[config.mk]
export PLATFORM = ihp-sg13g2
export DESIGN_NAME = instr_fetch_arbiter
export DESIGN_NICKNAME = d
export VERILOG_FILES = /design/src/rtl/instr_fetch_arbiter_pkg.sv /design/src/rtl/rr_priority_picker.sv /design/src/rtl/instr_fetch_arbiter.sv
export SDC_FILE = /design/constraint.sdc
export NUM_CORES = 1
export LEC_CHECK = 0
export CAP_MARGIN = 40
export CORE_ASPECT_RATIO = 0.9
export CORE_MARGIN = 22
export CORE_UTILIZATION = 55
export CTS_CLUSTER_DIAMETER = 40
export DETAILED_ROUTE_END_ITERATION = 7
export DONT_BUFFER_PORTS = 1
export HOLD_SLACK_MARGIN = 0.06
export PLACE_DENSITY = 0.74
export SLEW_MARGIN = 20
export SYNTH_ARGS = -nofsm -noshare
export SYNTH_HDL_FRONTEND = slang
export SYNTH_SLANG_ARGS = --single-unit
[constraint.sdc]
create_clock -name clk -period 4.8 [get_ports clk]
set_input_delay 0 -clock clk [delete_from_list [all_inputs] [get_ports clk]]
set_output_delay 0 -clock clk [all_outputs]
set_load 0.01 [all_outputs]
[src/rtl/instr_fetch_arbiter_pkg.sv]
// Shared fetch-path types: instruction/address widths and the arbiter state encoding.
package instr_fetch_arbiter_pkg;

    localparam int unsigned IMEM_ADDR_BITS = 12;
    localparam int unsigned INSTR_BITS     = 32;

    typedef logic [IMEM_ADDR_BITS-1:0] instruction_memory_address_t;
    typedef logic [INSTR_BITS-1:0]     instruction_t;

    typedef enum logic [1:0] {
        IDLE,
        READ_WAITING,
        RELAYING
    } instr_fetch_arbiter_state_t;

    // Pointer width for n requesters; a single requester still gets a 1-bit pointer.
    function automatic int unsigned ptr_width(input int unsigned n);
        int unsigned w;
        w = 1;
        if (n > 1) begin
            w = $unsigned($clog2(n));
        end
        return w;
    endfunction

endpackage

[src/rtl/rr_priority_picker.sv]
// Round-robin priority picker: first set request at or after rr_ptr, wrapping.
// Purely combinational so it can be shared with the data-memory arbiter.
module rr_priority_picker
    import instr_fetch_arbiter_pkg::*;
#(
    parameter int unsigned NUM_REQUESTERS = 4,
    parameter int unsigned PTR_W          = ptr_width(NUM_REQUESTERS)
) (
    input  logic [NUM_REQUESTERS-1:0] req_valid,
    input  logic [PTR_W-1:0]          rr_ptr,
    output logic                      found,
    output logic [PTR_W-1:0]          idx
);

    int unsigned cand;

    // Walk NUM_REQUESTERS candidates starting at rr_ptr; wrap by compare, not by truncation.
    always_comb begin
        found = 1'b0;
        idx   = '0;
        cand  = 0;
        for (int unsigned k = 0; k < NUM_REQUESTERS; k++) begin
            cand = 32'(rr_ptr) + k;
            if (cand >= NUM_REQUESTERS) begin
                cand = cand - NUM_REQUESTERS;
            end
            if (!found && req_valid[cand[PTR_W-1:0]]) begin
                found = 1'b1;
                idx   = cand[PTR_W-1:0];
            end
        end
    end

endmodule

[src/rtl/instr_fetch_arbiter.sv]
// Instruction fetch arbiter: owns the single instruction-memory read port and serves
// NUM_REQUESTERS fetchers round-robin, one memory read at a time. All outputs registered.
// Optional build macro IFETCH_ARB_LAST_LINE_BYPASS_EN adds a one-entry last-read buffer
// that answers a repeated address without touching memory.
module instr_fetch_arbiter
    import instr_fetch_arbiter_pkg::*;
#(
    parameter int unsigned NUM_REQUESTERS = 4
) (
    input  logic                                              clk,
    input  logic                                              reset,
    input  logic [NUM_REQUESTERS-1:0]                         req_valid,
    input  instruction_memory_address_t [NUM_REQUESTERS-1:0]  req_address,
    output logic [NUM_REQUESTERS-1:0]                         req_ready,
    output instruction_t [NUM_REQUESTERS-1:0]                 req_data,
    output logic                                              mem_read_valid,
    output instruction_memory_address_t                       mem_read_address,
    input  logic                                              mem_read_ready,
    input  instruction_t                                      mem_read_data
);

    localparam int unsigned      PTR_W    = ptr_width(NUM_REQUESTERS);
    localparam logic [PTR_W-1:0] LAST_IDX = PTR_W'(NUM_REQUESTERS - 1);

    instr_fetch_arbiter_state_t state;
    logic [PTR_W-1:0]           rr_ptr;
    logic [PTR_W-1:0]           grant_idx;
    logic [PTR_W-1:0]           next_ptr;
    logic                       pick_found;
    logic [PTR_W-1:0]           pick_idx;

    rr_priority_picker #(
        .NUM_REQUESTERS(NUM_REQUESTERS),
        .PTR_W         (PTR_W)
    ) u_picker (
        .req_valid(req_valid),
        .rr_ptr   (rr_ptr),
        .found    (pick_found),
        .idx      (pick_idx)
    );

    // Next round-robin start is one past the finished grant, explicit wrap for any count.
    assign next_ptr = (grant_idx == LAST_IDX) ? '0 : grant_idx + PTR_W'(1);

`ifdef IFETCH_ARB_LAST_LINE_BYPASS_EN
    logic                        last_valid;
    instruction_memory_address_t last_address;
    instruction_t                last_instruction;
    logic                        bypass_hit;

    assign bypass_hit = last_valid && (req_address[pick_idx] == last_address);

    // Capture every completed memory read, even one whose requester walked away.
    always_ff @(posedge clk or posedge reset) begin
        if (reset) begin
            last_valid       <= 1'b0;
            last_address     <= '0;
            last_instruction <= '0;
        end else if (state == READ_WAITING && mem_read_ready) begin
            last_valid       <= 1'b1;
            last_address     <= mem_read_address;
            last_instruction <= mem_read_data;
        end
    end
`endif

    // Arbitration FSM; drives every output directly from registers.
    always_ff @(posedge clk or posedge reset) begin
        if (reset) begin
            state            <= IDLE;
            rr_ptr           <= '0;
            grant_idx        <= '0;
            mem_read_valid   <= 1'b0;
            mem_read_address <= '0;
            req_ready        <= '0;
            req_data         <= '0;
        end else begin
            case (state)
                IDLE: begin
                    if (pick_found) begin
                        grant_idx <= pick_idx;
`ifdef IFETCH_ARB_LAST_LINE_BYPASS_EN
                        if (bypass_hit) begin
                            req_data[pick_idx]  <= last_instruction;
                            req_ready[pick_idx] <= 1'b1;
                            state               <= RELAYING;
                        end else
`endif
                        begin
                            mem_read_valid   <= 1'b1;
                            mem_read_address <= req_address[pick_idx];
                            state            <= READ_WAITING;
                        end
                    end
                end
                READ_WAITING: begin
                    if (mem_read_ready) begin
                        mem_read_valid      <= 1'b0;
                        req_data[grant_idx] <= mem_read_data;
                        if (req_valid[grant_idx]) begin
                            req_ready[grant_idx] <= 1'b1;
                            state                <= RELAYING;
                        end else begin
                            // Requester gave up: no handshake, move on.
                            rr_ptr <= next_ptr;
                            state  <= IDLE;
                        end
                    end
                end
                RELAYING: begin
                    if (!req_valid[grant_idx]) begin
                        req_ready <= '0;
                        rr_ptr    <= next_ptr;
                        state     <= IDLE;
                    end
                end
                default: begin
                    state <= IDLE;
                end
            endcase
        end
    end

endmodule
[ihp-sg13g2_excerpts/config.mk]
# Excerpt of ihp-sg13g2/config.mk
# The design's config.mk overrides what is set with ?=.
export DONT_USE_CELLS += \
sg13g2_lgcp_1 \
sg13g2_sighold \
sg13g2_slgcp_1 \
sg13g2_dfrbp_2
export MIN_ROUTING_LAYER    ?= Metal2
export MAX_ROUTING_LAYER    ?= Metal5
[ihp-sg13g2_excerpts/tech.lef]
# Excerpt of ihp-sg13g2/lef/sg13g2_tech.lef
LAYER Metal1
  TYPE ROUTING ;
  DIRECTION HORIZONTAL ;
  PITCH 0.42 ;
  WIDTH 0.16 ;
END Metal1
LAYER Metal2
  TYPE ROUTING ;
  DIRECTION VERTICAL ;
  PITCH 0.48 ;
  WIDTH 0.20 ;
END Metal2
LAYER Metal3
  TYPE ROUTING ;
  DIRECTION HORIZONTAL ;
  PITCH 0.42 ;
  WIDTH 0.20 ;
END Metal3
LAYER Metal4
  TYPE ROUTING ;
  DIRECTION VERTICAL ;
  PITCH 0.48 ;
  WIDTH 0.20 ;
END Metal4
LAYER Metal5
  TYPE ROUTING ;
  DIRECTION HORIZONTAL ;
  PITCH 0.42 ;
  WIDTH 0.20 ;
END Metal5
# Excerpt of ihp-sg13g2/lef/sg13g2_stdcell.lef
SITE CoreSite
  CLASS CORE ;
  SIZE 0.48 BY 3.78 ;
END CoreSite
[ihp-sg13g2_excerpts/setRC.tcl]
# Excerpt of ihp-sg13g2/setRC.tcl
# kohm/um and pF/um, for estimates until the routed wires are extracted.
set_layer_rc -layer Metal2 -resistance 2.53519E-03 -capacitance 1.69121E-04
set_layer_rc -layer Metal3 -resistance 1.54329E-03 -capacitance 1.82832E-04
set_layer_rc -layer Metal4 -resistance 6.31424E-04 -capacitance 1.66454E-04
set_layer_rc -layer Metal5 -resistance 6.84051E-04 -capacitance 8.57431E-05
set_wire_rc -signal -resistance 2.07259E-03 -capacitance 1.73072E-04
set_wire_rc -clock -resistance 2.48603E-03 -capacitance 1.44812E-04
[ihp-sg13g2_excerpts/cells.lib]
/* An excerpt, not the whole library; the values are those that the flow read. Cells: for some kinds
   of gate, the type with the most total area after synthesis (run 1). It also covers part of the
   worst setup path after synthesis (run 1). Some of that path's arcs have their delay table, with
   only the index points near the path's slews and loads. Of an arc's conditions, only those that
   set its delay on the path are kept. Further tables are examples, with their first few index
   points only. Everything else is left out. */
/* ihp-sg13g2/lib/sg13g2_stdcell_typ_1p20V_25C.lib */
library (sg13g2_stdcell_typ_1p20V_25C) {
  delay_model : table_lookup;
  capacitive_load_unit (1,pf);
  leakage_power_unit : "1pW";
  time_unit : "1ns";
  voltage_unit : "1V";
  input_threshold_pct_fall : 50;
  input_threshold_pct_rise : 50;
  nom_temperature : 25;
  nom_voltage : 1.2;
  output_threshold_pct_fall : 50;
  output_threshold_pct_rise : 50;
  slew_lower_threshold_pct_fall : 20;
  slew_lower_threshold_pct_rise : 20;
  slew_upper_threshold_pct_fall : 80;
  slew_upper_threshold_pct_rise : 80;
  operating_conditions (sg13g2_stdcell_typ_1p20V_25C) {
    process : 1;
    temperature : 25;
    voltage : 1.2;
  }
  power_lut_template (POWER_7x7ds1) {
    variable_1 : input_transition_time;
    variable_2 : total_output_net_capacitance;
  }
  lu_table_template (TIMING_DELAY_7x7ds1) {
    variable_1 : input_net_transition;
    variable_2 : total_output_net_capacitance;
  }
  power_lut_template (passive_POWER_7x1ds1) {
    variable_1 : input_transition_time;
  }
  cell (sg13g2_a221oi_1) {
    area : 14.5152;
    pin (Y) {
      direction : "output";
      function : "!((A1*A2)+(B1*B2)+C1)";
      max_capacitance : 0.3;
      timing () {
        related_pin : "A1";
        timing_sense : negative_unate;
        timing_type : combinational;
        when : "(A2 * B1 * !B2 * !C1)";
        cell_rise (TIMING_DELAY_7x7ds1) {
          index_1 ("0.0186, 0.0966, 0.174");
          index_2 ("0.001, 0.0234");
          values ( \
            "0.10679, 0.30735", \
            "0.135137, 0.3378", \
            "0.154811, 0.360753" \
          );
        }
      }
    }
    pin (A1) {
      direction : "input";
      capacitance : 0.00296655;
      rise_capacitance : 0.00294125;
      fall_capacitance : 0.00299185;
    }
    pin (A2) {
      direction : "input";
      capacitance : 0.00300247;
      rise_capacitance : 0.00305076;
      fall_capacitance : 0.00295419;
    }
    pin (B1) {
      direction : "input";
      capacitance : 0.00292453;
      rise_capacitance : 0.00291621;
      fall_capacitance : 0.00293285;
    }
    pin (B2) {
      direction : "input";
      capacitance : 0.00302059;
      rise_capacitance : 0.00308525;
      fall_capacitance : 0.00295594;
    }
    pin (C1) {
      direction : "input";
      capacitance : 0.0028559;
      rise_capacitance : 0.00293337;
      fall_capacitance : 0.00277843;
    }
  }
  cell (sg13g2_a22oi_1) {
    area : 10.8486;
    cell_leakage_power : 138.865;
    pin (Y) {
      direction : "output";
      function : "!((A1*A2)+(B1*B2))";
      max_capacitance : 0.3;
    }
    pin (A1) {
      direction : "input";
      capacitance : 0.00310361;
      rise_capacitance : 0.00308057;
      fall_capacitance : 0.00312665;
    }
    pin (A2) {
      direction : "input";
      capacitance : 0.00309569;
      rise_capacitance : 0.00314706;
      fall_capacitance : 0.00304433;
    }
    pin (B1) {
      direction : "input";
      capacitance : 0.00303787;
      rise_capacitance : 0.00317505;
      fall_capacitance : 0.0029007;
    }
    pin (B2) {
      direction : "input";
      capacitance : 0.00301539;
      rise_capacitance : 0.00307879;
      fall_capacitance : 0.002952;
    }
  }
  cell (sg13g2_buf_8) {
    area : 23.5872;
    cell_leakage_power : 692.69;
    pin (X) {
      direction : "output";
      function : "A";
      max_capacitance : 2.4;
      timing () {
        related_pin : "A";
        timing_sense : positive_unate;
        timing_type : combinational;
        cell_rise (TIMING_DELAY_7x7ds1) {
          index_1 ("0.174, 0.3294, 0.6408");
          index_2 ("0.001, 0.1872");
          values ( \
            "0.118276, 0.194256", \
            "0.153844, 0.234287", \
            "0.202884, 0.292883" \
          );
        }
      }
    }
    pin (A) {
      direction : "input";
      capacitance : 0.00856578;
      rise_capacitance : 0.00870885;
      fall_capacitance : 0.00842272;
    }
  }
  cell (sg13g2_dfrbpq_1) {
    area : 48.9888;
    cell_leakage_power : 510.516;
    pin (Q) {
      direction : "output";
      function : "IQ";
      max_capacitance : 0.3;
      timing () {
        related_pin : "CLK";
        timing_sense : non_unate;
        timing_type : rising_edge;
        cell_rise (TIMING_DELAY_7x7ds1) {
          index_1 ("0.0186, 0.0966");
          index_2 ("0.001, 0.0234");
          values ( \
            "0.156312, 0.221556", \
            "0.193883, 0.259702" \
          );
        }
      }
    }
    pin (CLK) {
      direction : "input";
      capacitance : 0.00276968;
      rise_capacitance : 0.00296935;
      fall_capacitance : 0.00253673;
      internal_power () {
        rise_power (passive_POWER_7x1ds1) {
          index_1 ("0.0186, 0.0966, 0.174");
          values ( \
            "0.0110468, 0.0106605, 0.0106869" \
          );
        }
      }
    }
    pin (D) {
      direction : "input";
      capacitance : 0.00141962;
      rise_capacitance : 0.00140953;
      fall_capacitance : 0.00142972;
    }
    pin (RESET_B) {
      direction : "input";
      capacitance : 0.00508666;
      rise_capacitance : 0.00509659;
      fall_capacitance : 0.00507838;
    }
    ff (IQ,IQN) {
      clear : "RESET_B'";
      clocked_on : "CLK";
      next_state : "D";
    }
  }
  cell (sg13g2_mux2_1) {
    area : 18.144;
    cell_leakage_power : 246.339;
    pin (X) {
      direction : "output";
      function : "(!S*A0)+(S*A1)";
      max_capacitance : 0.3;
      timing () {
        related_pin : "S";
        timing_sense : negative_unate;
        timing_type : combinational;
        when : "(A0 * !A1)";
        cell_fall (TIMING_DELAY_7x7ds1) {
          index_1 ("0.0186, 0.0966, 0.174");
          index_2 ("0.001, 0.0234, 0.039");
          values ( \
            "0.138607, 0.204684, 0.240811", \
            "0.171992, 0.237997, 0.274246", \
            "0.193266, 0.259153, 0.295551" \
          );
        }
      }
      internal_power () {
        related_pin : "S";
        rise_power (POWER_7x7ds1) {
          index_1 ("0.0186, 0.0966");
          index_2 ("0.001, 0.0234, 0.039");
          values ( \
            "0.00907677, 0.00945737, 0.00948487", \
            "0.00898543, 0.00934673, 0.00940513" \
          );
        }
      }
    }
    pin (A0) {
      direction : "input";
      capacitance : 0.00278055;
      rise_capacitance : 0.00282301;
      fall_capacitance : 0.00273808;
    }
    pin (A1) {
      direction : "input";
      capacitance : 0.00288461;
      rise_capacitance : 0.0029269;
      fall_capacitance : 0.00284232;
    }
    pin (S) {
      direction : "input";
      capacitance : 0.00505031;
      rise_capacitance : 0.00509659;
      fall_capacitance : 0.00500403;
    }
  }
  cell (sg13g2_nand2_1) {
    area : 7.2576;
    cell_leakage_power : 81.2456;
    pin (Y) {
      direction : "output";
      function : "!(A*B)";
      max_capacitance : 0.3;
      timing () {
        related_pin : "B";
        timing_sense : negative_unate;
        timing_type : combinational;
        cell_fall (TIMING_DELAY_7x7ds1) {
          index_1 ("0.0186, 0.0966, 0.174");
          index_2 ("0.001, 0.0234");
          values ( \
            "0.0350609, 0.128175", \
            "0.0596944, 0.16506", \
            "0.0739712, 0.196359" \
          );
        }
      }
    }
    pin (A) {
      direction : "input";
      capacitance : 0.00288593;
      rise_capacitance : 0.00292764;
      fall_capacitance : 0.00284422;
    }
    pin (B) {
      direction : "input";
      capacitance : 0.00297812;
      rise_capacitance : 0.00309603;
      fall_capacitance : 0.0028602;
    }
  }
}
* Cells and area after synthesis (run 1), for the excerpt's cell types *
cells by type
  cell                           count  area of all instances (um^2)
  dfrbpq_1                       151    7397.3
  mux2_1                         153    2776.0
  buf_8                          13     306.6
  nand2_1                        25     181.4
  a22oi_1                        11     119.3
  a221oi_1                       2      29.0
  types not in the excerpt (20)  59     689.5
  total                          414    11499.3

* Slew, load and delay along the worst setup path after synthesis (run 1) *
No wires, ideal clock.

start of the path
  kind = register to register
  launch clock arrival = 0.0000 ns

arc by arc
  cell      pins    edge in and out  input slew (ns)  load capacitance (pF)  cell delay (ns)
  dfrbpq_1  CLK->Q  rise->rise       0.0000           0.0180                 0.1968
  inv_1     A->Y    rise->fall       0.0825           0.0094                 0.0636
  a221oi_1  A1->Y   fall->rise       0.0464           0.0087                 0.1862
  buf_8     A->X    rise->rise       0.1769           0.0598                 0.1430
  buf_16    A->X    rise->rise       0.0490           0.0510                 0.0806
  mux2_1    S->X    rise->fall       0.0279           0.0030                 0.1486
  a22oi_1   A2->Y   fall->rise       0.0349           0.0031                 0.0800
  nand2_1   B->Y    rise->fall       0.0685           0.0014                 0.0528

at the end point
  arrival time = 0.9515 ns
  data required time = 4.6798 ns
  path slack = 3.7283 ns

==> reports/summary.md, run 1 <==
CTS
• clock latency reported for the late side of the worst-skew pair: 0.37 ns
• deepest level of the CTS H-tree: 5
• clock root cell: sg13g2_buf_8
• Resized Gates After CTS: 0
• clock tree from TritonCTS: built
• number of buffers inserted by post-CTS setup repair: 0
• total of hold buffers inserted after clock tree synthesis: 75
• Clk pin slew, worst setup/hold paths: 0.03 ns
• Num Clock Sinks: 151
• Inserted Clock Buffers: 49
• deepest clock path buffer count: 3

Logic synthesis
• sequential cell area fraction in the yosys report: 64.3%
• Yosys reg bits: 151
• top-area cell type share of the netlist area: 64.3%
• commonest cells in the synthesized netlist: sg13g2_mux2_1 (153), sg13g2_dfrbpq_1 (151), sg13g2_nand2_1 (25), sg13g2_buf_8 (13), sg13g2_a22oi_1 (11)
• Avg Inst Size Synth: 27.8 um^2
• Area contributors post-synth: sg13g2_dfrbpq_1 (64%), sg13g2_mux2_1 (24%), sg13g2_buf_8 (2.7%)
• cell count after synthesis: 414
• number of library cell types mapped by synthesis: 26
• synthesized net count: 501
• most numerous cell in the Yosys netlist: sg13g2_mux2_1
• flip-flop cell with the highest count after synthesis: sg13g2_dfrbpq_1
• number of warnings printed during yosys synthesis: 1
• post-synthesis cell type with the largest combined area: sg13g2_dfrbpq_1
• post-synthesis instance area: 0.0115 mm^2

Global route
• Remaining Overflow, GRT: 0
• largest net degree at the start of global routing: 17
• wire length of the first global-routing pass: 36.8 mm
• number of antenna violations at the first check in global routing: 0
• vias in the first global route: 4203
• GRT Resource Usage Total: 9.52%

Floorplanning
• IO Pins: 232
• Initial Utilization: 55.5%
• standard-cell rows: 36
• Core Area: 0.0207 mm^2
• Die X: 196 um
• DIE AREA: 0.0356 mm^2
• Die Y-Extent: 181 um
• tap cell count: 0

Power and ir drop
• net switching power: 1.21 mW
• Int Power: 4.13 mW
• Pleak: 560 nW
• switching share of power: 22.6%
• part of the power in the clock network: 26.6%
• power share of the combinational group: 16.1%
• Peak VDD IR: 2.69 mV
• part of the power in registers: 57.3%
• power density of the placed cells: 378 mW/mm^2

STA
• post-layout worst setup margin: 2.24 ns
• final worst path period need: 2.56 ns
• pins over their slew limit: 0
• total negative slack: 0 ns
• clk_skew: 0.00333 ns
• count of final hold-check violations: 0
• slew at the pin with the worst max-slew slack: 0.728 ns
• RSZ-0062 raised after global routing: no
• max-fanout violation count: 1
• fmax: 391 MHz
• post-route fraction of the period consumed by the critical path: 53.3%
• Max transition margin: 71.0%
• Min Hold Slack: 0.106 ns
• count of final setup violators: 0

Place
• Port Buffer Count: 0
• total placed instance area: 0.0113 mm^2
• detailed placement HPWL: 18.2 mm
• Routability Congestion: 0.584
• worst setup timing slack at the placement stage: 2.65 ns

Layout
• total of fill cells in the finished design: 783
• synthesis-to-finish area growth: 22.7%
• post-route core utilization: 68.2%
• Net count, final: 649
• Ant. Diodes: 0
• total non-filler cell area in the finished layout: 0.0141 mm^2
• layout cell share with drive strength beyond 1: 9.84%

Detailed routing
• total detailed-routing wirelength: 25.3 mm
• number of remaining DRC errors: 0
• number of search-and-repair iterations in the first detailed-routing pass: 4
• number of nets still failing antenna checks after routing: 0
• total via count in the routed design: 3864
• DRC marker count from the first detailed-route iteration: 190
• number of vias per cell after detailed routing: 6.79
• post-detailed-route wirelength per cell: 44.5 um

Critical path
• flop2flop setup slack: 2.24 ns
• kind of start point of the critical path: flip-flop
• arrival time of data at the critical path endpoint: 2.81 ns
• required time of the critical path: 5.05 ns
• worst flop-to-flop path endpoint: mem_read_address[1]
• kind of end point of the critical path: flip-flop
• RR Startpoint: rr_ptr[1]
• worst reg2reg path depth: 9
• critical path type: flip-flop to flip-flop
• peak fanout along the critical path: 8

Status
• violated checks: max-fanout violations
• outcome: finished with violations

Hold path
• number of cells traversed by the worst hold path: 5
• hold path start: req_valid[2]
• worst hold path class: input port to flip-flop
• Min-Delay Endpoint: grant_idx[1]

Flow run
• Max Cap Viol: 0

## worst max path at each step
stage	start	end
6_report	rr_ptr[1]	mem_read_address[1]
3_5_place_dp	state[1]	req_data[114]
4_1_cts	rr_ptr[1]	mem_read_address[1]
5_1_grt	rr_ptr[1]	mem_read_address[1]
2_1_floorplan	reset	grant_idx[0]
3_3_place_gp	state[1]	req_data[112]
## state kept, by name, summed over array words and instances (netlist names)
signal	count
rr_ptr	2
req_data	128
mem_read_valid	1
mem_read_address	12
state	2
req_ready	4
grant_idx	2
## area by class of cell
class | count | area [um^2] | area share, %
Multi-Input combinational cell | 230 | 3550 | 25.2
Clock buffer | 49 | 1500 | 10.7
Clock inverter | 9 | 49.0 | 0.347
Inverter | 7 | 38.1 | 0.270
Sequential cell | 151 | 7400 | 52.4
Timing Repair Buffer | 123 | 1570 | 11.1
## layer usage
metal | global-route usage (%) | wire length, um
Metal2 | 25.5 | 14500
Metal4 | 0.0995 | 362
Metal5 | 0 | 0
Metal3 | 13.8 | 10400
## power by group through the flow
stage / combinational (mW) / clock, mW / sequential, mW
finish: 0.860 / 1.42 / 3.06
global route: 0.934 / 1.49 / 3.12
CTS: 0.848 / 1.43 / 3.08
detailed placement: 0.728 / 0 / 3.08
global placement: 0.701 / 0 / 3.07
floorplan: 0.717 / 0 / 2.88
## logic make-up after synthesis
group / Yosys count / synth area share [%]
flip-flops: 151 / 64.3
AND/OR/NAND/NOR: 47 / 3.49
XOR/XNOR: 1 / 0.126
buffers and inverters: 33 / 4.78
AO/OA/AOI/OAI: 27 / 2.47
multiplexers: 155 / 24.8
## critical path: stages, from the launching register on
cell and delay [ns]:
sg13g2_dfrbpq_1 0.23, sg13g2_inv_1 0.09, sg13g2_a221oi_1 0.41, sg13g2_buf_1 0.29, sg13g2_buf_1 0.26, sg13g2_mux2_1 0.21, sg13g2_dlygate4sd3_1 0.40, sg13g2_a22oi_1 0.09
sg13g2_dlygate4sd3_1 0.41, sg13g2_nand2_1 0.05
## cell usage in the layout, fill, tap and decap left out
| cell type | netlist | final |
|---|---|---|
| sg13g2_nor4_2 | 1 | 1 |
| sg13g2_buf_1 | 1 | 48 |
| sg13g2_nand2_2 | 1 | 1 |
| sg13g2_and2_1 | 1 | 1 |
| sg13g2_inv_1 | 7 | 16 |
| sg13g2_nor2b_1 | 2 | 2 |
| sg13g2_nor2_1 | 7 | 7 |
| sg13g2_mux4_1 | 2 | 2 |
| sg13g2_nand2b_1 | 1 | 1 |
| sg13g2_or3_1 | 1 | 1 |
| sg13g2_dfrbpq_1 | 151 | 151 |
| sg13g2_a221oi_1 | 2 | 2 |
| sg13g2_a21oi_2 | 1 | 1 |
| sg13g2_a21oi_1 | 7 | 7 |
| sg13g2_a21o_1 | 1 | 1 |
| sg13g2_buf_16 | 2 | 16 |
| sg13g2_a22oi_1 | 11 | 11 |
| sg13g2_dlygate4sd3_1 | 0 | 75 |
| sg13g2_buf_8 | 13 | 33 |
| sg13g2_o21ai_1 | 5 | 5 |
| sg13g2_nor3_1 | 4 | 4 |
| sg13g2_mux2_1 | 153 | 153 |
| sg13g2_nor2b_2 | 4 | 4 |
| sg13g2_xor2_1 | 1 | 1 |
| sg13g2_nand2_1 | 25 | 25 |
## stage by stage
step	power, mW	cells
after floorplan	3.60	414
after global placement	3.77	436
after detailed placement	3.81	436
after CTS	5.35	569
after global routing	5.54	569
final	5.34	569
Power figures use the tool's default switching activity.
==> run 2, diff against run 1 <==
--- a/config.mk
+++ b/config.mk
@@ -13,7 +13,7 @@
 export DETAILED_ROUTE_END_ITERATION = 7
 export DONT_BUFFER_PORTS = 1
 export HOLD_SLACK_MARGIN = 0.06
-export PLACE_DENSITY = 0.74
+export PLACE_DENSITY = 0.78
 export SLEW_MARGIN = 20
 export SYNTH_ARGS = -nofsm -noshare
 export SYNTH_HDL_FRONTEND = slang
==> constraint.sdc (replaced) <==
create_clock -name clk -period 2.3 [get_ports clk]
set_input_delay 0 -clock clk [delete_from_list [all_inputs] [get_ports clk]]
set_output_delay 0 -clock clk [all_outputs]
set_load 0.01 [all_outputs]
==> run 2 against run 1 <==
Effect of this change:
- the run still ends with max-fanout violations unresolved
- first-iteration DRC count fell by 29%
- clock skew rose by 0.0024 ns
- routed wire length rose by 1.0%
- register-to-register slack got worse by 2.0 ns
- total power rose by 110%
- die area did not move
- critical path depth rose by 1
- via count rose by 0.34%
- final cell count rose by 2.1%
- clock power rose by 110%
==> reports/summary.md, run 2 (synthesis results as in run 1) <==
Critical path
• cells traversed along the worst timing path: inv_1 -> a221oi_1 -> buf_2 -> buf_2 -> buf_1 -> mux2_1 -> dlygate4sd3_1 -> a22oi_1 -> dlygate4sd3_1 -> nand2_1
• cell type of the slowest stage on the worst timing path: sg13g2_dlygate4sd3_1
• arrival time of data at the critical path endpoint: 2.34 ns
• Setup crit start: rr_ptr[1]
• critical path type: flip-flop to flip-flop
• RR Startpoint: rr_ptr[1]
• kind of start point of the critical path: flip-flop
• total buffers and inverters traversed by the critical path: 6
• peak fanout along the critical path: 8
• kind of end point of the critical path: flip-flop
• maximum single-stage delay on the critical path: 0.40 ns
• required time of the critical path: 2.55 ns
• delay-heaviest family, CP: buffers and inverters

Detailed routing
• DRC marker count from the first detailed-route iteration: 135
• post-detailed-route wirelength per cell: 44.0 um
• total detailed-routing wirelength: 25.6 mm
• number of search-and-repair iterations in the first detailed-routing pass: 4
• number of remaining DRC errors: 0
• number of vias per cell after detailed routing: 6.67
• number of nets still failing antenna checks after routing: 0
• total via count in the routed design: 3877

Global route
• wire length of the first global-routing pass: 36.9 mm
• Remaining Overflow, GRT: 0
• number of antenna violations at the first check in global routing: 0
• GR Metal3 Demand/Resource: 14.5%
• largest net degree at the start of global routing: 17
• GRT Resource Usage Total: 9.52%
• layer with the highest usage after global routing: Metal2
• GR Metal4 Demand/Resource: 0.659%
• vias in the first global route: 4258
• Metal2 Usage GRT: 24.1%

Floorplanning
• Initial Utilization: 55.5%
• Die Y-Extent: 181 um
• DIE AREA: 0.0356 mm^2
• Core Area: 0.0207 mm^2
• standard-cell rows: 36
• Die X: 196 um
• IO Pins: 232
• tap cell count: 0

Layout
• top flop regs: req_data (128), mem_read_address (12), req_ready (4)
• area used by multi-input combinational logic: 0.00355 mm^2
• top library cells by usage in the layout, fill and taps aside: sg13g2_mux2_1 (153), sg13g2_dfrbpq_1 (151), sg13g2_dlygate4sd3_1 (79), sg13g2_buf_1 (50), sg13g2_buf_8 (33)
• layout cell share with drive strength beyond 1: 10.8%
• Reg with most FFs: req_data
• sequential cell area: 0.00740 mm^2
• Net count, final: 661
• total of fill cells in the finished design: 801
• synthesis-to-finish area growth: 24.0%
• flip-flop count of the largest register, all copies and words added: 128
• commonest non-fill, non-tap cell in the layout: sg13g2_mux2_1
• Ant. Diodes: 0

Hold path
• hold path start: req_valid[2]
• worst hold path class: input port to flip-flop

STA
• clk_skew: 0.00573 ns
• count of final setup violators: 0
• post-route fraction of the period consumed by the critical path: 91.1%
• RSZ-0062 raised after global routing: no
• total negative slack: 0 ns
• max-fanout violation count: 1
• Max transition margin: 88.4%
• final worst path period need: 2.10 ns
• slew at the pin with the worst max-slew slack: 0.291 ns
• Min Hold Slack: 0.152 ns
• count of final hold-check violations: 0
• pins over their slew limit: 0
• fmax: 477 MHz

CTS
• clock tree from TritonCTS: built
• Inserted Clock Buffers: 49
• clock root cell: sg13g2_buf_8
• Clk pin slew, worst setup/hold paths: 0.03 ns
• Num Clock Sinks: 151
• clock latency reported for the late side of the worst-skew pair: 0.36 ns
• deepest clock path buffer count: 3
• deepest level of the CTS H-tree: 5

Power and ir drop
• power density of the placed cells: 783 mW/mm^2
• Pleak: 549 nW
• Peak VDD IR: 5.19 mV
• post-layout total power: 11.2 mW

Place
• Routability Congestion: 0.584
• detailed placement HPWL: 17.9 mm
• Port Buffer Count: 0

Flow run
• Max Cap Viol: 0

Status
• outcome: finished with violations
• violated checks: max-fanout violations

[run 2: cell count changes in the layout (fill, tap and decap cells not counted)]
cell | before | now
sg13g2_inv_2 | 0 | 1
sg13g2_inv_1 | 16 | 15
sg13g2_buf_2 | 0 | 5
sg13g2_dlygate4sd3_1 | 75 | 79
sg13g2_buf_1 | 48 | 50
sg13g2_buf_4 | 0 | 1
[run 2: final cells by class]
cell class              count  area share (%)
flip-flops and latches    151            51.9
repair buffers            135            12.0
inverters                   7           0.280
clock inverters             9           0.344
multi-input cells         230            24.9
clock buffers              49            10.6
[run 2: worst paths after layout]
kind | to | slack [ns] | depth (start not counted)
worst max-delay path | mem_read_address[2] | 0.20 | 10
worst min-delay path | mem_read_address[8] | 0.15 | 5
worst max register to register | mem_read_address[2] | 0.20 | 10
worst min register to register | mem_read_address[6] | 0.32 | 2
max in group asynchronous | req_data[27] | 1.29 | 5
min in group asynchronous | req_data[69] | 0.40 | 3
[run 2: layer usage]
metal	up-vias	wire (um)	share of wire, %
Metal5	-	29	0.11
Metal4	3	624	2.4
Metal3	59	10700	42
Metal2	1890	14200	55
Metal1	1925	-	-
[run 2: where the power goes]
part	internal, mW	switching (mW)
logic	1.17	0.641
clock network	2.07	0.894
registers	5.37	1.01
[run 2: timing repair]
item | CTS | global route
resized for setup | 0 | 1
setup buffers | 0 | 2
setup endpoints to repair | 0 | 2
hold endpoints to repair | 169 | 0
hold buffers | 79 | 0
[run 2: tightest hold or removal path, delay by kind of cell]
family	cells	cell delay, ns
compound gates	2	0.23
simple gates	3	0.25
[run 2: metrics by stage]
step,setup slack [ns],cell area (um^2),std cells,util [%]
2_1_floorplan,0.780,11500,414,-
3_3_place_gp,0.796,11400,442,55.0
3_5_place_dp,0.716,11400,442,55.0
4_1_cts,0.0999,14200,579,68.8
5_1_grt,0.109,14300,581,68.8
6_report,0.205,14300,581,68.8
==> run 3, diff against run 2 <==
--- a/config.mk
+++ b/config.mk
@@ -12,6 +12,7 @@
 export CTS_CLUSTER_DIAMETER = 40
 export DETAILED_ROUTE_END_ITERATION = 7
 export DONT_BUFFER_PORTS = 1
+export GPL_TIMING_DRIVEN = 0
 export HOLD_SLACK_MARGIN = 0.06
 export PLACE_DENSITY = 0.78
 export SLEW_MARGIN = 20
==> run 3 against run 2 <==
Effect of this change:
- largest cell class unchanged
- sequential share of layout area is 1.2 points lower
- largest power group unchanged
- hold slack got worse by 0.037 ns
- setup slack worse by 0.092 ns
- cell area up 2.4%
- clock skew increased by 0.0075 ns
- die area stayed put
- the flow still finishes with violations (max-fanout violations)
- combinational power increased by 14%
- sequential power is essentially flat
- global-route usage grew 0.58 points
- critical path depth is 1 higher
- final cell count is 1.7% higher
==> reports/summary.md, run 3 (synthesis results as in run 1) <==
Status
• outcome: finished with violations
• violated checks: max-fanout violations

CTS
• clock tree from TritonCTS: built
• number of buffers inserted by post-CTS setup repair: 0
• Inserted Clock Buffers: 49
• deepest level of the CTS H-tree: 5
• Num Clock Sinks: 151
• deepest clock path buffer count: 3
• clock latency reported for the late side of the worst-skew pair: 0.38 ns
• Clk pin slew, worst setup/hold paths: 0.03 ns
• clock root cell: sg13g2_buf_8

Layout
• total of fill cells in the finished design: 762
• total non-filler cell area in the finished layout: 0.0146 mm^2
• layout cell share with drive strength beyond 1: 14.2%
• commonest non-fill, non-tap cell in the layout: sg13g2_mux2_1
• Ant. Diodes: 0
• flip-flop count of the largest register, all copies and words added: 128
• top flop regs: req_data (128), mem_read_address (12), req_ready (4)
• synthesis-to-finish area growth: 26.9%
• Net count, final: 671
• Reg with most FFs: req_data
• top library cells by usage in the layout, fill and taps aside: sg13g2_mux2_1 (153), sg13g2_dfrbpq_1 (151), sg13g2_dlygate4sd3_1 (74), sg13g2_buf_8 (46), sg13g2_buf_1 (44)

Critical path
• kind of end point of the critical path: flip-flop
• flop2flop setup slack: 0.11 ns
• cells traversed along the worst timing path: nand2_1 -> a21oi_1 -> a221oi_1 -> buf_8 -> buf_16 -> buf_2 -> mux2_1 -> dlygate4sd3_1 -> a22oi_1 -> dlygate4sd3_1 -> nand2_1
• Setup crit start: rr_ptr[1]
• total buffers and inverters traversed by the critical path: 5
• maximum single-stage delay on the critical path: 0.41 ns
• RR Startpoint: rr_ptr[1]
• cell type of the slowest stage on the worst timing path: sg13g2_dlygate4sd3_1
• kind of start point of the critical path: flip-flop
• delay-heaviest family, CP: buffers and inverters
• critical path type: flip-flop to flip-flop
• arrival time of data at the critical path endpoint: 2.43 ns
• required time of the critical path: 2.55 ns
• peak fanout along the critical path: 8

Global route
• wire length of the first global-routing pass: 38.8 mm
• vias in the first global route: 4301
• GRT Resource Usage Total: 10.1%
• Remaining Overflow, GRT: 0
• largest net degree at the start of global routing: 17
• number of antenna violations at the first check in global routing: 0

STA
• max-fanout violation count: 1
• count of final setup violators: 0
• clk_skew: 0.0132 ns
• count of final hold-check violations: 0
• post-route fraction of the period consumed by the critical path: 95.1%
• total negative slack: 0 ns
• slew at the pin with the worst max-slew slack: 0.294 ns
• pins over their slew limit: 0
• Max transition margin: 88.3%
• RSZ-0062 raised after global routing: no
• final worst path period need: 2.19 ns
• fmax: 457 MHz

Detailed routing
• DRC marker count from the first detailed-route iteration: 178
• post-detailed-route wirelength per cell: 45.2 um
• number of nets still failing antenna checks after routing: 0
• number of vias per cell after detailed routing: 6.87
• total detailed-routing wirelength: 26.7 mm
• number of search-and-repair iterations in the first detailed-routing pass: 4
• total via count in the routed design: 4058
• number of remaining DRC errors: 0

Place
• Routability Congestion: 0.584
• total placed instance area: 0.0118 mm^2
• Port Buffer Count: 0
• detailed placement HPWL: 19.0 mm

Floorplanning
• DIE AREA: 0.0356 mm^2
• tap cell count: 0
• Die Y-Extent: 181 um
• Die X: 196 um
• standard-cell rows: 36
• Core Area: 0.0207 mm^2
• Initial Utilization: 55.5%
• IO Pins: 232

Power and ir drop
• Pleak: 544 nW
• Peak VDD IR: 9.53 mV
• power density of the placed cells: 781 mW/mm^2
• post-layout total power: 11.4 mW

Hold path
• worst hold path class: input port to flip-flop
• hold path start: req_valid[2]

Flow run
• Max Cap Viol: 0

[run 3: cell types whose count changed in the layout (fill, tap and decap cells not counted), sizes merged]
cell,previous run,this run
dlygate4sd3,79,74
buf,105,120
[run 3: layer usage]
layer	routed length, um	vias up	GRT usage, %	share of wire (%)
Metal5	0	-	0	0
Metal4	437	0	0	1.6
Metal3	11200	80	14.8	42
Metal2	15100	2028	27.0	57
Metal1	-	1950	-	-
[run 3: worst paths after layout]
| path | end | depth (start not counted) |
|---|---|---|
| worst max-delay path | mem_read_address[10] | 11 |
| worst min-delay path | grant_idx[1] | 5 |
| worst max register to register | mem_read_address[10] | 11 |
| worst min register to register | mem_read_address[7] | 2 |
| max in group asynchronous | req_data[57] | 7 |
| min in group asynchronous | req_data[3] | 4 |
[run 3: report_power, final]
part	switching [mW]	total, mW	internal, mW
clock	0.902	2.97	2.07
combinational	0.718	2.06	1.34
sequential	0.985	6.36	5.37
[run 3: repair_timing]
item | 4_1_cts | 5_1_grt
gates resized for setup | 0 | 2
hold endpoints to repair | 154 | 0
hold buffers | 74 | 0
setup endpoints to repair | 0 | 7
[run 3: cell type report]
type	instances	area, um^2	area share, %
inverters	7	39.9	0.274
plain buffers	26	512	3.51
flip-flops and latches	151	7400	50.7
clock inverters	9	49.0	0.336
clock buffers	49	1500	10.3
multi-input cells	230	3550	24.3
repair buffers	119	1540	10.5
[run 3: worst reg2reg max path, stage by stage, from the launching register on]
cell and delay, ns:
sg13g2_dfrbpq_1 0.22, sg13g2_nand2_1 0.09, sg13g2_a21oi_1 0.10, sg13g2_a221oi_1 0.15, sg13g2_buf_8 0.15, sg13g2_buf_16 0.08, sg13g2_buf_2 0.15, sg13g2_mux2_1 0.20
sg13g2_dlygate4sd3_1 0.38, sg13g2_a22oi_1 0.10, sg13g2_dlygate4sd3_1 0.41, sg13g2_nand2_1 0.06
[run 3: per-stage QoR]
stage	setup WS, ns	util [%]	hold slack (ns)	std cells
2_1_floorplan	0.780	-	0.129	414
3_3_place_gp	0.401	55.5	0.131	414
3_5_place_dp	0.844	57.1	0.131	459
4_1_cts	0.116	70.5	0.0984	591
5_1_grt	0.0376	70.5	0.0898	591
6_report	0.113	70.5	0.115	591
